--- src/rtl/reg_lock_scoreboard.sv ---
// Per-register pending-writer counters that produce the lock vector for the launcher.
// Launch handshakes add a writer, writebacks retire them; clamped with sticky error flags.
module reg_lock_scoreboard #(
    parameter int NUM_REGS    = 32,
    parameter int MAX_PENDING = 4,
    parameter int NUM_WB      = 2,
    localparam int RW = $clog2(NUM_REGS),
    localparam int CW = $clog2(MAX_PENDING + 1),
    localparam int TW = CW + RW
) (
    input  logic                 clk_i,
    input  logic                 rst_i,
    input  logic                 clear_i,
    input  logic                 launch_fire_i,
    input  logic                 launch_we_i,
    input  logic [RW-1:0]        launch_rd_i,
    input  logic [NUM_WB-1:0]    wb_valid_i,
    input  logic [NUM_WB*RW-1:0] wb_rd_i,
    output logic [NUM_REGS-1:0]  locks_o,
    output logic [NUM_REGS-1:0]  full_o,
    output logic                 idle_o,
    output logic                 ovf_err_o,
    output logic                 unf_err_o
);

    localparam logic signed [CW+1:0] MAXS = (CW+2)'(MAX_PENDING);
    localparam logic signed [CW+1:0] ONE  = (CW+2)'(1);

    logic [CW-1:0]          r_cnt [NUM_REGS];
    logic [TW-1:0]          r_total;
    logic                   r_ovf;
    logic                   r_unf;

    logic [CW-1:0]          w_cnt_nxt [NUM_REGS];
    logic signed [CW+1:0]   w_sum [NUM_REGS];
    logic [TW-1:0]          w_total_nxt;
    logic                   w_ovf;
    logic                   w_unf;

    always_comb begin
        w_ovf       = 1'b0;
        w_unf       = 1'b0;
        w_total_nxt = '0;
        for (int r = 0; r < NUM_REGS; r++) begin
            w_sum[r]     = $signed({2'b00, r_cnt[r]});
            w_cnt_nxt[r] = r_cnt[r];
            if (r != 0) begin
                if (launch_fire_i && launch_we_i && launch_rd_i == RW'(r))
                    w_sum[r] = w_sum[r] + ONE;
                for (int p = 0; p < NUM_WB; p++) begin
                    if (wb_valid_i[p] && wb_rd_i[p*RW +: RW] == RW'(r))
                        w_sum[r] = w_sum[r] - ONE;
                end
            end
            // Clamp so a misbehaving launcher or a stray writeback cannot wrap the count
            if (w_sum[r] > MAXS) begin
                w_cnt_nxt[r] = CW'(MAX_PENDING);
                w_ovf        = 1'b1;
            end else if (w_sum[r] < 0) begin
                w_cnt_nxt[r] = '0;
                w_unf        = 1'b1;
            end else begin
                w_cnt_nxt[r] = w_sum[r][CW-1:0];
            end
            w_total_nxt = w_total_nxt + TW'(w_cnt_nxt[r]);
        end
    end

    always_ff @(posedge clk_i) begin
        if (rst_i || clear_i) begin
            for (int r = 0; r < NUM_REGS; r++)
                r_cnt[r] <= '0;
            r_total <= '0;
            r_ovf   <= 1'b0;
            r_unf   <= 1'b0;
        end else begin
            for (int r = 0; r < NUM_REGS; r++)
                r_cnt[r] <= w_cnt_nxt[r];
            r_total <= w_total_nxt;
            r_ovf   <= r_ovf | w_ovf;
            r_unf   <= r_unf | w_unf;
        end
    end

    always_comb begin
        for (int r = 0; r < NUM_REGS; r++) begin
            locks_o[r] = (r_cnt[r] != '0);
            full_o[r]  = (r_cnt[r] == CW'(MAX_PENDING));
        end
    end

    assign idle_o    = (r_total == '0);
    assign ovf_err_o = r_ovf;
    assign unf_err_o = r_unf;

endmodule
--- config.mk ---
export PLATFORM = asap7
export DESIGN_NAME = reg_lock_scoreboard
export DESIGN_NICKNAME = d
export VERILOG_FILES = /design/src/rtl/reg_lock_scoreboard.sv
export SDC_FILE = /design/constraint.sdc
export NUM_CORES = 1
export LEC_CHECK = 0
export ABC_AREA = 1
export ABC_CLOCK_PERIOD_IN_PS = 3070
export BUFFER_PORTS_ARGS = -buffer_cell BUFx4_ASAP7_75t_R
export CAP_MARGIN = 10
export CORE_ASPECT_RATIO = 0.5
export CORE_MARGIN = 0.75
export CORE_UTILIZATION = 35
export CORNER = WC
export CTS_CLUSTER_SIZE = 40
export DETAILED_ROUTE_END_ITERATION = 6
export PLACE_DENSITY = 0.52
export SLEW_MARGIN = 30
export SYNTH_ARGS = -nofsm -noshare
export SYNTH_HDL_FRONTEND = slang
export SYNTH_SLANG_ARGS = --single-unit
--- constraint.sdc ---
# times in ps, capacitances in fF
create_clock -name clk_i -period 3070 [get_ports clk_i]
set_input_delay 614 -clock clk_i [delete_from_list [all_inputs] [get_ports clk_i]]
set_output_delay 614 -clock clk_i [all_outputs]
set_load 2 [all_outputs]
## After elaboration in Yosys (flattened, before gate mapping)

Memory sizes are Yosys's and may differ from the RTL's.
Cells that the tools add are included.

| storage, ports and cells | value |
|---|---|
| output and inout port bits | 67 |
| memories | 1 |
| bits in registers | 10 |
| word-level logic and storage cells | 763 |
| bits in writable memories | 96 |
| bits of input ports | 22 |

Memories:

| name | words | width | read ports | clocked after memory_dff | write ports | line | RTL |
|---|---|---|---|---|---|---|---|
| r_cnt | 32 | 3 | 32 | 0 | 32 | 29 | `logic [CW-1:0] r_cnt [NUM_REGS];` |

| cells by class | value |
|---|---|
| multiplexer cells | 285 |
| equal/unequal tests | 125 |
| bitwise operators | 34 |
| $add $sub $neg | 124 |
| $lt $le $gt $ge | 63 |
| reductions and logical operators | 128 |

Operator list:

| kind | number |
|---|---|
| $mux W5 | 62 |
| $sub A5 B2 Y5 const B | 62 |
| $mux W3 | 95 |
| $eq A5 B5 Y1 const B | 48 |
| $add A8 B3 Y8 | 26 |
| $gt A5 B4 Y1 const B | 31 |
| $lt A5 B1 Y1 const B | 31 |
| $add A3 B1 Y4 const B | 31 |
| $mux W4 | 31 |
| $eq A5 B4 Y1 const B | 24 |
| $mux W1 | 97 |
| $eq A3 B3 Y1 const B | 32 |
| $reduce_bool A3 Y1 | 32 |
| $logic_and A1 B1 Y1 | 94 |
| $eq A5 B3 Y1 const B | 12 |
| $or A1 B1 Y1 | 34 |
| $eq A5 B2 Y1 const B | 6 |
| $eq A5 B1 Y1 const B | 3 |
| $add A7 B3 Y8 | 1 |
| $logic_not A8 Y1 | 1 |
| $add A6 B3 Y7 | 1 |
| $add A5 B3 Y6 | 1 |
| $add A4 B3 Y5 | 1 |
| $add A3 B3 Y4 | 1 |
| 2 further kinds | 2 |

## Longest topological paths before layout

Gate-level depths: netlist of the first run.

| logic depth | value |
|---|---|
| depth after elaboration | 71 |
| depth in mapped cells | 38 |

## Worst setup path after synthesis of the first run

No wires, ideal clock.

| timing path | value |
|---|---|
| path kind | input to register |
| from | input launch_rd_i[3] |
| to | register r_total[6] |
| setup time | 30.0 ps |
| buffers on the path | 1 |
| setup slack | 962.8 ps |
| cell stages on the path | 36 |
| arrival time | 2077.2 ps |
| required time | 3040.0 ps |
| cells stage by stage | BUFx6f INVx4 NOR2x1 NAND2x1 NOR2x1 NAND2x1 AO21x1 AOI21x1 INVx1 FAx1 AO21x1 AOI21x1 NOR2x1 AOI211x1 FAx1 INVx1 FAx1 INVx1 FAx1 INVx1 FAx1 INVx1 FAx1 INVx1 FAx1 XOR2x2 XOR2x2 INVx1 OR3x1 FAx1 FAx1 NOR2x1 OR3x1 NAND2x1 OAI21x1 AOI21x1 |

RTL lines:

| what | line | RTL |
|---|---|---|
| start: declaration | 16 | `input logic [RW-1:0] launch_rd_i,` |
| end signal: assignment | 79 | `r_total <= w_total_nxt;` |
| end: declaration | 30 | `logic [TW-1:0] r_total;` |

==> metrics, run 1 <==
status=complete, no violations; Syn Area/Cell=0.106 um2; Hold-fix buffers, CTS=0; critical path arrival=2381 ps; Worst Hold Class=flop to flop; via count=17579; Fillers=3558; initial cell density of the core=0.356; Setup-failing EPs final=0; unrepaired setup endpoints after global routing=no; Synth warnings=1; area grow syn2layout=6.19%; Fmax=0.432 GHz; number of global-route vias before repair=16214; Yosys reg bits=105; final routed DRC violation total=0; cell taking the most area after synthesis=DFFHQNx1; WL per Instance=2.38 um; measured slew at the worst slew-check pin=195 ps; Critical Path Most Common Cell=FAx1; WHS Path Cells=1; pre-CTS setup slack=691 ps; CTS root buffer=BUFx8; Skew-Pair Late Insertion Delay=90 ps; postcts setup bufs=0; IO buf count=87; post-cts sizing count=0; global-route wire length before repair=8970 um; I/O Pins=89; CTS tree=built; Layout Nets=2474; max cap viols=0; hold_sp=r_cnt[0][0]; Core ar.=684 um2; sequential-to-total area share from yosys stat=0.126; Slew HR=0.392; slowest CP cell=FAx1; layout cell share with drive strength beyond 1=0.211; Die Ht=20.1 um; Worst path max stage delay=108 ps; Slew Limit Fails=0; Die ar.=781 um2; routability cong.=0.613; pwr/cell area=439 nW/um2; worst-case clock skew=6.50 ps; Detailed Place HPWL=5240 um; clock sink total=105; Syn Inst Count=2285; Reg clk slew, reported paths=31 ps; Reg2Reg Depth=34; final worst slack=754 ps; deepest clock path buffer count=2; GR Util M4=0.0309; post-synthesis cell type count=37; Worst Setup Start Kind=input pin; area share of the largest cell type after synthesis=0.126; Syn Nets=2401; antenna-violating nets left=0; Synth area leaders=DFFHQNx1, NAND2x1, INVx1, XOR2x2, NOR2x1; Reg-to-Reg Start=r_cnt[1][27]; VDD IR-drop max=0.368 mV; crit path launch=launch_we_i; Row Count=68; minimum hold slack=105 ps; M3 usage=0.183; most frequent cell after synthesis=INVx1; Post-synth top cells=INVx1, NAND2x1, NOR2x1; CTS H-tree lvls=3; final-report hold violation count=0; Routed WL=6020 um; Setup CP Type=input pin to flop; Worst Path Max Fanout=21; ANT cells=0; Tmin final=2316 ps; Die Wd=38.8 um; Critical Path End Type=flop; ys async rst share=0; Fin Setup TNS=0 ps; M2 Usage GRT=0.230; global routing's busiest layer=M2; Leakage=3760 nW; DRT iter0 DRCs=218; largest net degree at the start of global routing=50; post-DR vias/cell=6.94; main flop type after synthesis=DFFHQNx1; mapped cell area=243 um2; WP data required=3135 ps; Tcrit/Tclk final=0.754; CTS Buf Count=9; drt first pass iters=4; GRT Overall Usage=0.0936; total gr overflow=0
[power by group]
part / leakage, nW / internal [mW] / switching [mW] / total, mW
sequential: 265 / 0.0333 / 0.000530 / 0.0341
combinational: 3440 / 0.0205 / 0.0280 / 0.0520
clock: 58.7 / 0.0145 / 0.0128 / 0.0274
total: 3760 / 0.0682 / 0.0414 / 0.113
[kinds of logic (layout without fill, tap and decap cells)]
group           after synthesis  in the layout  share of synthesized area
compound gates              312            312                      0.149
xor+xnor                    179            179                      0.118
fa+ha+maj                    94             94                     0.0789
buf+inv                     548            626                      0.106
flops                       105            105                      0.126
other cells                   1              1                   0.000180
simple gates               1046           1046                      0.422
[placed cells by master (no fill, tap or decap), types with 3 or more instances in the layout]
cell / Yosys / final
XOR2x2: 136 / 136
AOI21x1: 141 / 141
BUFx4: 0 / 87
AND4x1: 9 / 9
BUFx2: 25 / 4
OAI21x1: 120 / 120
INVx3: 2 / 5
XNOR2x2: 42 / 42
OR3x1: 75 / 75
NAND2x1: 256 / 256
NOR2x1: 243 / 243
OA21x2: 14 / 14
BUFx3: 4 / 3
AND5x1: 4 / 4
OR4x1: 3 / 3
NAND3x1: 91 / 91
NOR2x2: 10 / 10
AND2x2: 131 / 131
AO21x1: 22 / 22
BUFx8: 0 / 9
INVx1: 500 / 500
FAx1: 94 / 94
OR2x2: 8 / 8
INVx2: 8 / 8
AND3x2: 4 / 4
AND3x1: 166 / 166
DFFHQNx1: 105 / 105
NOR3x1: 25 / 25
OA211x2: 4 / 4
AOI211x1: 9 / 9
NAND2x2: 18 / 18
[flip-flops by register name, summed over array words and instances, names as in the netlist]
signal,flops
ovf_err_o,1
r_cnt,95
r_total,8
unf_err_o,1
[area by class of cell]
class | count | area (um2) | share of cell area
tap | 171 | 4.99 | 0.0193
inverter | 512 | 22.7 | 0.0877
sequential | 105 | 30.6 | 0.119
tie | 1 | 0.0437 | 0.000169
clock inverter | 4 | 0.321 | 0.00124
clock buffer | 12 | 2.65 | 0.0103
multi-input combinational | 1631 | 187 | 0.723
timing repair buffer | 98 | 10.2 | 0.0396
[per-layer routing]
layer	vias up	wire, um	part of all wire
M1	6992	-	-
M2	9794	2570	0.43
M3	696	2830	0.47
M4	95	545	0.090
M5	2	76	0.013
M6	0	1	0.00017
M7	-	0	0
[final timing paths]
kind,to,slack (ps)
worst max-delay path,r_total[6],754
worst min-delay path,r_cnt[0][0],105
worst max register to register,r_total[6],1390
worst min register to register,r_cnt[0][0],105
[worst max-delay path, delay by kind of cell]
family | cells | cell delay [ps]
buffers and inverters | 9 | 357
AO/OA/AOI/OAI | 7 | 239
adder cells (fa/ha/maj) | 9 | 669
AND/OR/NAND/NOR | 8 | 370
XOR/XNOR | 2 | 116
[metrics by stage]
step           area (um2)   util  total power, mW  std cells
6_report              258  0.378            0.113       2534
5_1_grt               258  0.378            0.118       2534
4_1_cts               257  0.376            0.114       2530
3_5_place_dp          255  0.372           0.0871       2514
3_3_place_gp          255  0.372           0.0873       2514
2_1_floorplan         243      -           0.0797       2285
Power figures use the tool's default switching activity.
==> run 2, diff against run 1 <==
--- a/config.mk
+++ b/config.mk
@@ -6,7 +6,7 @@
 export NUM_CORES = 1
 export LEC_CHECK = 0
 export ABC_AREA = 1
-export ABC_CLOCK_PERIOD_IN_PS = 3070
+export ABC_CLOCK_PERIOD_IN_PS = 2130
 export BUFFER_PORTS_ARGS = -buffer_cell BUFx4_ASAP7_75t_R
 export CAP_MARGIN = 10
 export CORE_ASPECT_RATIO = 0.5
@@ -15,7 +15,7 @@
 export CORNER = WC
 export CTS_CLUSTER_SIZE = 40
 export DETAILED_ROUTE_END_ITERATION = 6
-export PLACE_DENSITY = 0.52
+export PLACE_DENSITY = 0.53
 export SLEW_MARGIN = 30
 export SYNTH_ARGS = -nofsm -noshare
 export SYNTH_HDL_FRONTEND = slang
==> constraint.sdc (replaced) <==
# times in ps, capacitances in fF
create_clock -name clk_i -period 2130 [get_ports clk_i]
set_input_delay 426 -clock clk_i [delete_from_list [all_inputs] [get_ports clk_i]]
set_output_delay 426 -clock clk_i [all_outputs]
set_load 2 [all_outputs]
==> metrics, run 2 (same netlist as run 1, synthesis figures left out) <==
area grow syn2layout=7.73%; pre-CTS setup slack=45.5 ps (-645 ps); Seq pwr share=0.297 (-0.004); M3 routed WL=2910 um (+3.1%); Die Ht=20.1 um (unchanged); Int Power=0.102 mW (+49%); cell family with most CP delay=adder cells; post-cts sizing count=0 (unchanged); status=complete, no violations; Fin Setup TNS=0 ps (unchanged); worst-case clock skew=6.57 ps (+0.0694 ps); Slew Limit Fails=0 (unchanged); routability cong.=0.668 (+9.0%); Routed WL=6120 um (+1.6%); Fmax=0.495 GHz; hold_sp=r_cnt[0][0]; Core ar.=684 um2 (unchanged); CTS Buf Count=9 (unchanged); clock sink total=105 (unchanged); WHS Path Cells=1 (unchanged); Die ar.=781 um2 (unchanged); minimum hold slack=108 ps (+2.76 ps); Reg clk slew, reported paths=32 ps (about the same); Tcrit/Tclk final=0.948; measured slew at the worst slew-check pin=202 ps (+7.06 ps); top flop regs=r_cnt (95), r_total (8); deepest clock path buffer count=2 (unchanged); R2R Setup Slk=491 ps (-899 ps); Clk pwr share=0.248 (+0.007); layout cell share with drive strength beyond 1=0.228 (+0.0170); WL M4=577 um (+5.9%); max reg flops=95 (unchanged); VDD IR-drop max=0.431 mV (+17%); unrepaired setup endpoints after global routing=no; drt first pass iters=4 (unchanged); DRT iter0 DRCs=309 (+42%); total power=0.165 mW (+45%); Buf/Inv on CP=10 (+1); Die Wd=38.8 um (unchanged); Finished Layout Cells=2586 (+2.1%); antenna-violating nets left=0 (unchanged); CTS H-tree lvls=3 (unchanged); Reg-to-Reg Start=r_cnt[1][27]; total gr overflow=0 (unchanged); ANT cells=0 (unchanged); I/O Pins=89 (unchanged); most frequent cells in the layout=INVx1, NAND2x1, NOR2x1; IO buf count=87 (unchanged); Reg2Reg Depth=35 (+2.9%); Final Util=0.383 (+0.00548); critical path arrival=2082 ps (-299 ps); Skew-Pair Late Insertion Delay=89 ps (about the same); DP Cell Count=2570 (+2.2%); most common cell after layout, fill and taps aside=INVx1; Tmin final=2018 ps; WP data required=2194 ps (-941 ps); RR Endpoint=r_total[6]; Hold Path End=r_cnt[0][0]; number of global-route vias before repair=16420 (+1.3%); Cell Area, Placed=259 um2 (+1.7%); most flop-heavy register=r_cnt; Switching Share=0.360 (-0.00473); CTS root buffer=BUFx8; switching power=0.0594 mW (+43%); Detailed Place HPWL=5380 um (+2.5%); Worst Setup Start Kind=input pin; GRT Overall Usage=0.0949 (+0.00137); WL per Instance=2.37 um (-0.47%); postcts setup bufs=0 (unchanged); Critical Path End Type=flop; Critical Path Most Common Cell=FAx1; final instance area=262 um2 (+1.5%); Comb power frac=0.455 (-0.003); Layout Nets=2526 (+2.1%); CTS tree=built; post-DR vias/cell=7.02 (+1.2%); Row Count=68 (unchanged); final routed DRC violation total=0 (unchanged); wl on M2=2530 um (-1.7%); final worst slack=112 ps (-642 ps); Worst Path Max Fanout=8 (-62%); Setup-failing EPs final=0 (unchanged); largest net degree at the start of global routing=34 (-32%); Worst Hold Class=flop to flop; global-route wire length before repair=9100 um (+1.4%); Setup CP Type=input pin to flop; Slew HR=0.370 (-0.0221); via count=18160 (+3.3%); initial cell density of the core=0.356 (unchanged); slowest CP cell=FAx1; Leakage=3850 nW (+2.2%); pwr/cell area=629 nW/um2 (+43%); max cap viols=0 (unchanged); final-report hold violation count=0 (unchanged); Worst path max stage delay=103 ps (-5 ps); Hold-fix buffers, CTS=0 (unchanged)
==> run 2: final cells by class <==
cell class                 instances  area (um2)
inverter                         512        22.7
tap                              171        4.99
sequential                       105        30.6
fill                            3520         422
clock buffer                      15        3.05
clock inverter                     1      0.0729
timing repair buffer             150        13.8
multi-input combinational       1631         187
tie                                1      0.0437
==> run 2: worst max-delay path by stage <==
stage,startpoint,cells past startpoint,endpoint,slack [ps]
floorplan,launch_rd_i[3],36,r_total[6],211
global placement,launch_rd_i[2],37,r_total[6],48
detailed placement,wb_rd_i[4],37,r_total[6],45
CTS,launch_we_i,36,r_total[6],137
global route,launch_rd_i[2],37,r_total[6],51
finish,launch_we_i,36,r_total[6],112
==> run 2: layer usage <==
layer / global-route usage / share of wire / vias up
M7: 0 / 0 / -
M1: - / - / 7095
M3: 0.189 / 0.48 / 852
M5: 0.0130 / 0.016 / 0
M4: 0.0277 / 0.094 / 119
M6: 0 / 0 / 0
M2: 0.230 / 0.41 / 10094
==> run 2: power groups by stage <==
stage / Sequential, mW / Combinational (mW) / Clock [mW]
after floorplan: 0.0507 / 0.0627 / 0
after global placement: 0.0508 / 0.0751 / 0
after detailed placement: 0.0508 / 0.0751 / 0
after CTS: 0.0490 / 0.0754 / 0.0416
after global routing: 0.0491 / 0.0787 / 0.0430
final: 0.0490 / 0.0750 / 0.0408
==> run 3, diff against run 2 <==
--- a/config.mk
+++ b/config.mk
@@ -6,7 +6,7 @@
 export NUM_CORES = 1
 export LEC_CHECK = 0
 export ABC_AREA = 1
-export ABC_CLOCK_PERIOD_IN_PS = 2130
+export ABC_CLOCK_PERIOD_IN_PS = 2470
 export BUFFER_PORTS_ARGS = -buffer_cell BUFx4_ASAP7_75t_R
 export CAP_MARGIN = 10
 export CORE_ASPECT_RATIO = 0.5
@@ -15,7 +15,7 @@
 export CORNER = WC
 export CTS_CLUSTER_SIZE = 40
 export DETAILED_ROUTE_END_ITERATION = 6
-export PLACE_DENSITY = 0.53
+export PLACE_DENSITY = 0.52
 export SLEW_MARGIN = 30
 export SYNTH_ARGS = -nofsm -noshare
 export SYNTH_HDL_FRONTEND = slang
==> constraint.sdc (replaced) <==
# times in ps, capacitances in fF
create_clock -name clk_i -period 2470 [get_ports clk_i]
set_input_delay 494 -clock clk_i [delete_from_list [all_inputs] [get_ports clk_i]]
set_output_delay 494 -clock clk_i [all_outputs]
set_load 2 [all_outputs]
==> metrics, run 3 (same netlist as run 1, synthesis figures left out) <==
number of global-route vias before repair=16266 (-0.94%); ANT cells=0 (unchanged); Tcrit/Tclk final=0.875; final instance area=258 um2 (-1.7%); Slew Limit Fails=0 (unchanged); worst-case clock skew=5.13 ps (-1.44 ps); Row Count=68 (unchanged); CTS Buf Count=9 (unchanged); Die ar.=781 um2 (unchanged); antenna-violating nets left=0 (unchanged); pwr/cell area=531 nW/um2 (-16%); area grow syn2layout=5.95%; WP data required=2535 ps (+342 ps); final routed DRC violation total=0 (unchanged); routability cong.=0.604 (-9.5%); Die Ht=20.1 um (unchanged); Layout Nets=2474 (-2.1%); unrepaired setup endpoints after global routing=no; Setup-failing EPs final=0 (unchanged); CTS H-tree lvls=3 (unchanged); top flop regs=r_cnt (95), r_total (8); Slew HR=0.340 (-0.0300); critical path arrival=2227 ps (+145 ps); global-route wire length before repair=9040 um (-0.64%); Worst Setup Start Kind=input pin; post-cts sizing count=0 (unchanged); post-DR vias/cell=6.96 (-0.82%); Leakage=3750 nW (-2.6%); drt first pass iters=4 (unchanged); Fin Setup TNS=0 ps (unchanged); CTS tree=built; Setup CP Type=input pin to flop; VDD IR-drop max=0.449 mV (+4.0%); via count=17649 (-2.8%); Critical Path End Type=flop; DRT iter0 DRCs=220 (-29%); max cap viols=0 (unchanged); Worst Path Max Fanout=10 (+2); Hold-fix buffers, CTS=0 (unchanged); CTS root buffer=BUFx8; most frequent cells in the layout=INVx1, NAND2x1, NOR2x1; clock sink total=105 (unchanged); final-report hold violation count=0 (unchanged); Skew-Pair Late Insertion Delay=89 ps (about the same); max reg flops=95 (unchanged); measured slew at the worst slew-check pin=211 ps (+9.60 ps); Cell Area, Placed=255 um2 (-1.6%); Core ar.=684 um2 (unchanged); slowest CP cell=FAx1; Detailed Place HPWL=5330 um (-0.97%); Finished Layout Cells=2534 (-2.0%); Worst path max stage delay=110 ps (+7 ps); layout cell share with drive strength beyond 1=0.211 (-0.0170); WL per Instance=2.40 um (+1.4%); most flop-heavy register=r_cnt; most common cell after layout, fill and taps aside=INVx1; GRT Overall Usage=0.0945 (-0.000417); Critical Path Most Common Cell=FAx1; minimum hold slack=106 ps (-2.10 ps); total gr overflow=0 (unchanged); IO buf count=87 (unchanged); Routed WL=6080 um (-0.65%); Die Wd=38.8 um (unchanged); Tmin final=2162 ps; Fmax=0.463 GHz; Reg clk slew, reported paths=29 ps (-3 ps); I/O Pins=89 (unchanged); postcts setup bufs=0 (unchanged); Worst Hold Class=flop to flop; status=complete, no violations; largest net degree at the start of global routing=46 (+35%); initial cell density of the core=0.356 (unchanged); DP Cell Count=2516 (-2.1%); deepest clock path buffer count=2 (unchanged)
## run 3: changes by cell type in the layout (fill, tap and decap cells not counted)
cell	before	now
BUFx2	56	4
BUFx4f	1	4
BUFx10	2	0
BUFx24	2	1
BUFx6f	4	3
INVx5	0	1
## run 3: layout make-up
cell class                 count  area [um2]
clock buffer                  14        2.48
clock inverter                 2       0.175
fill                        3592         426
inverter                     512        22.7
multi-input combinational   1631         187
sequential                   105        30.6
tap                          171        4.99
tie                            1      0.0437
timing repair buffer          98        9.96
## run 3: final timing paths
| path | start | end | slack [ps] | cells after the start |
|---|---|---|---|---|
| setup reg to reg | r_cnt[0][18] | r_total[6] | 808 | 34 |
| hold / removal | r_cnt[0][0] | r_cnt[0][0] | 106 | 1 |
| setup / recovery | wb_rd_i[4] | r_total[6] | 308 | 36 |
| hold reg to reg | r_cnt[0][0] | r_cnt[0][0] | 106 | 1 |
## run 3: per-layer routing
metal  up-vias  share of wire  routed length (um)  global-route usage
M1        6990              -                   -                   -
M2        9823           0.41                2510               0.224
M3         731           0.47                2840               0.185
M4         103           0.10                 638              0.0376
M5           2          0.014                  85              0.0118
M6           0              0                   0                   0
M7           -              0                   0                   0
## run 3: worst max-delay path: cells and delay by family
kind                       cells  cell delay [ps]
buffers and inverters         11              376
adders and majority gates      9              631
AOI/OAI and AO/OA              5              160
and+or+nand+nor                8              394
xor gates and xnor gates       3              160
## run 3: power by group
| group | total (mW) | leakage, nW | internal [mW] | switching (mW) |
|---|---|---|---|---|
| Clock | 0.0309 | 50.0 | 0.0155 | 0.0154 |
| Combinational | 0.0637 | 3430 | 0.0253 | 0.0349 |
| Sequential | 0.0423 | 265 | 0.0414 | 0.000660 |
| Total | 0.137 | 3750 | 0.0822 | 0.0509 |
## run 3: through the flow
| step | power [mW] | worst slack (ps) | util |
|---|---|---|---|
| floorplan | 0.0982 | 483 | - |
| global placement | 0.108 | 209 | 0.372 |
| detailed placement | 0.107 | 208 | 0.372 |
| CTS | 0.138 | 305 | 0.376 |
| global route | 0.142 | 225 | 0.377 |
| finish | 0.137 | 308 | 0.377 |
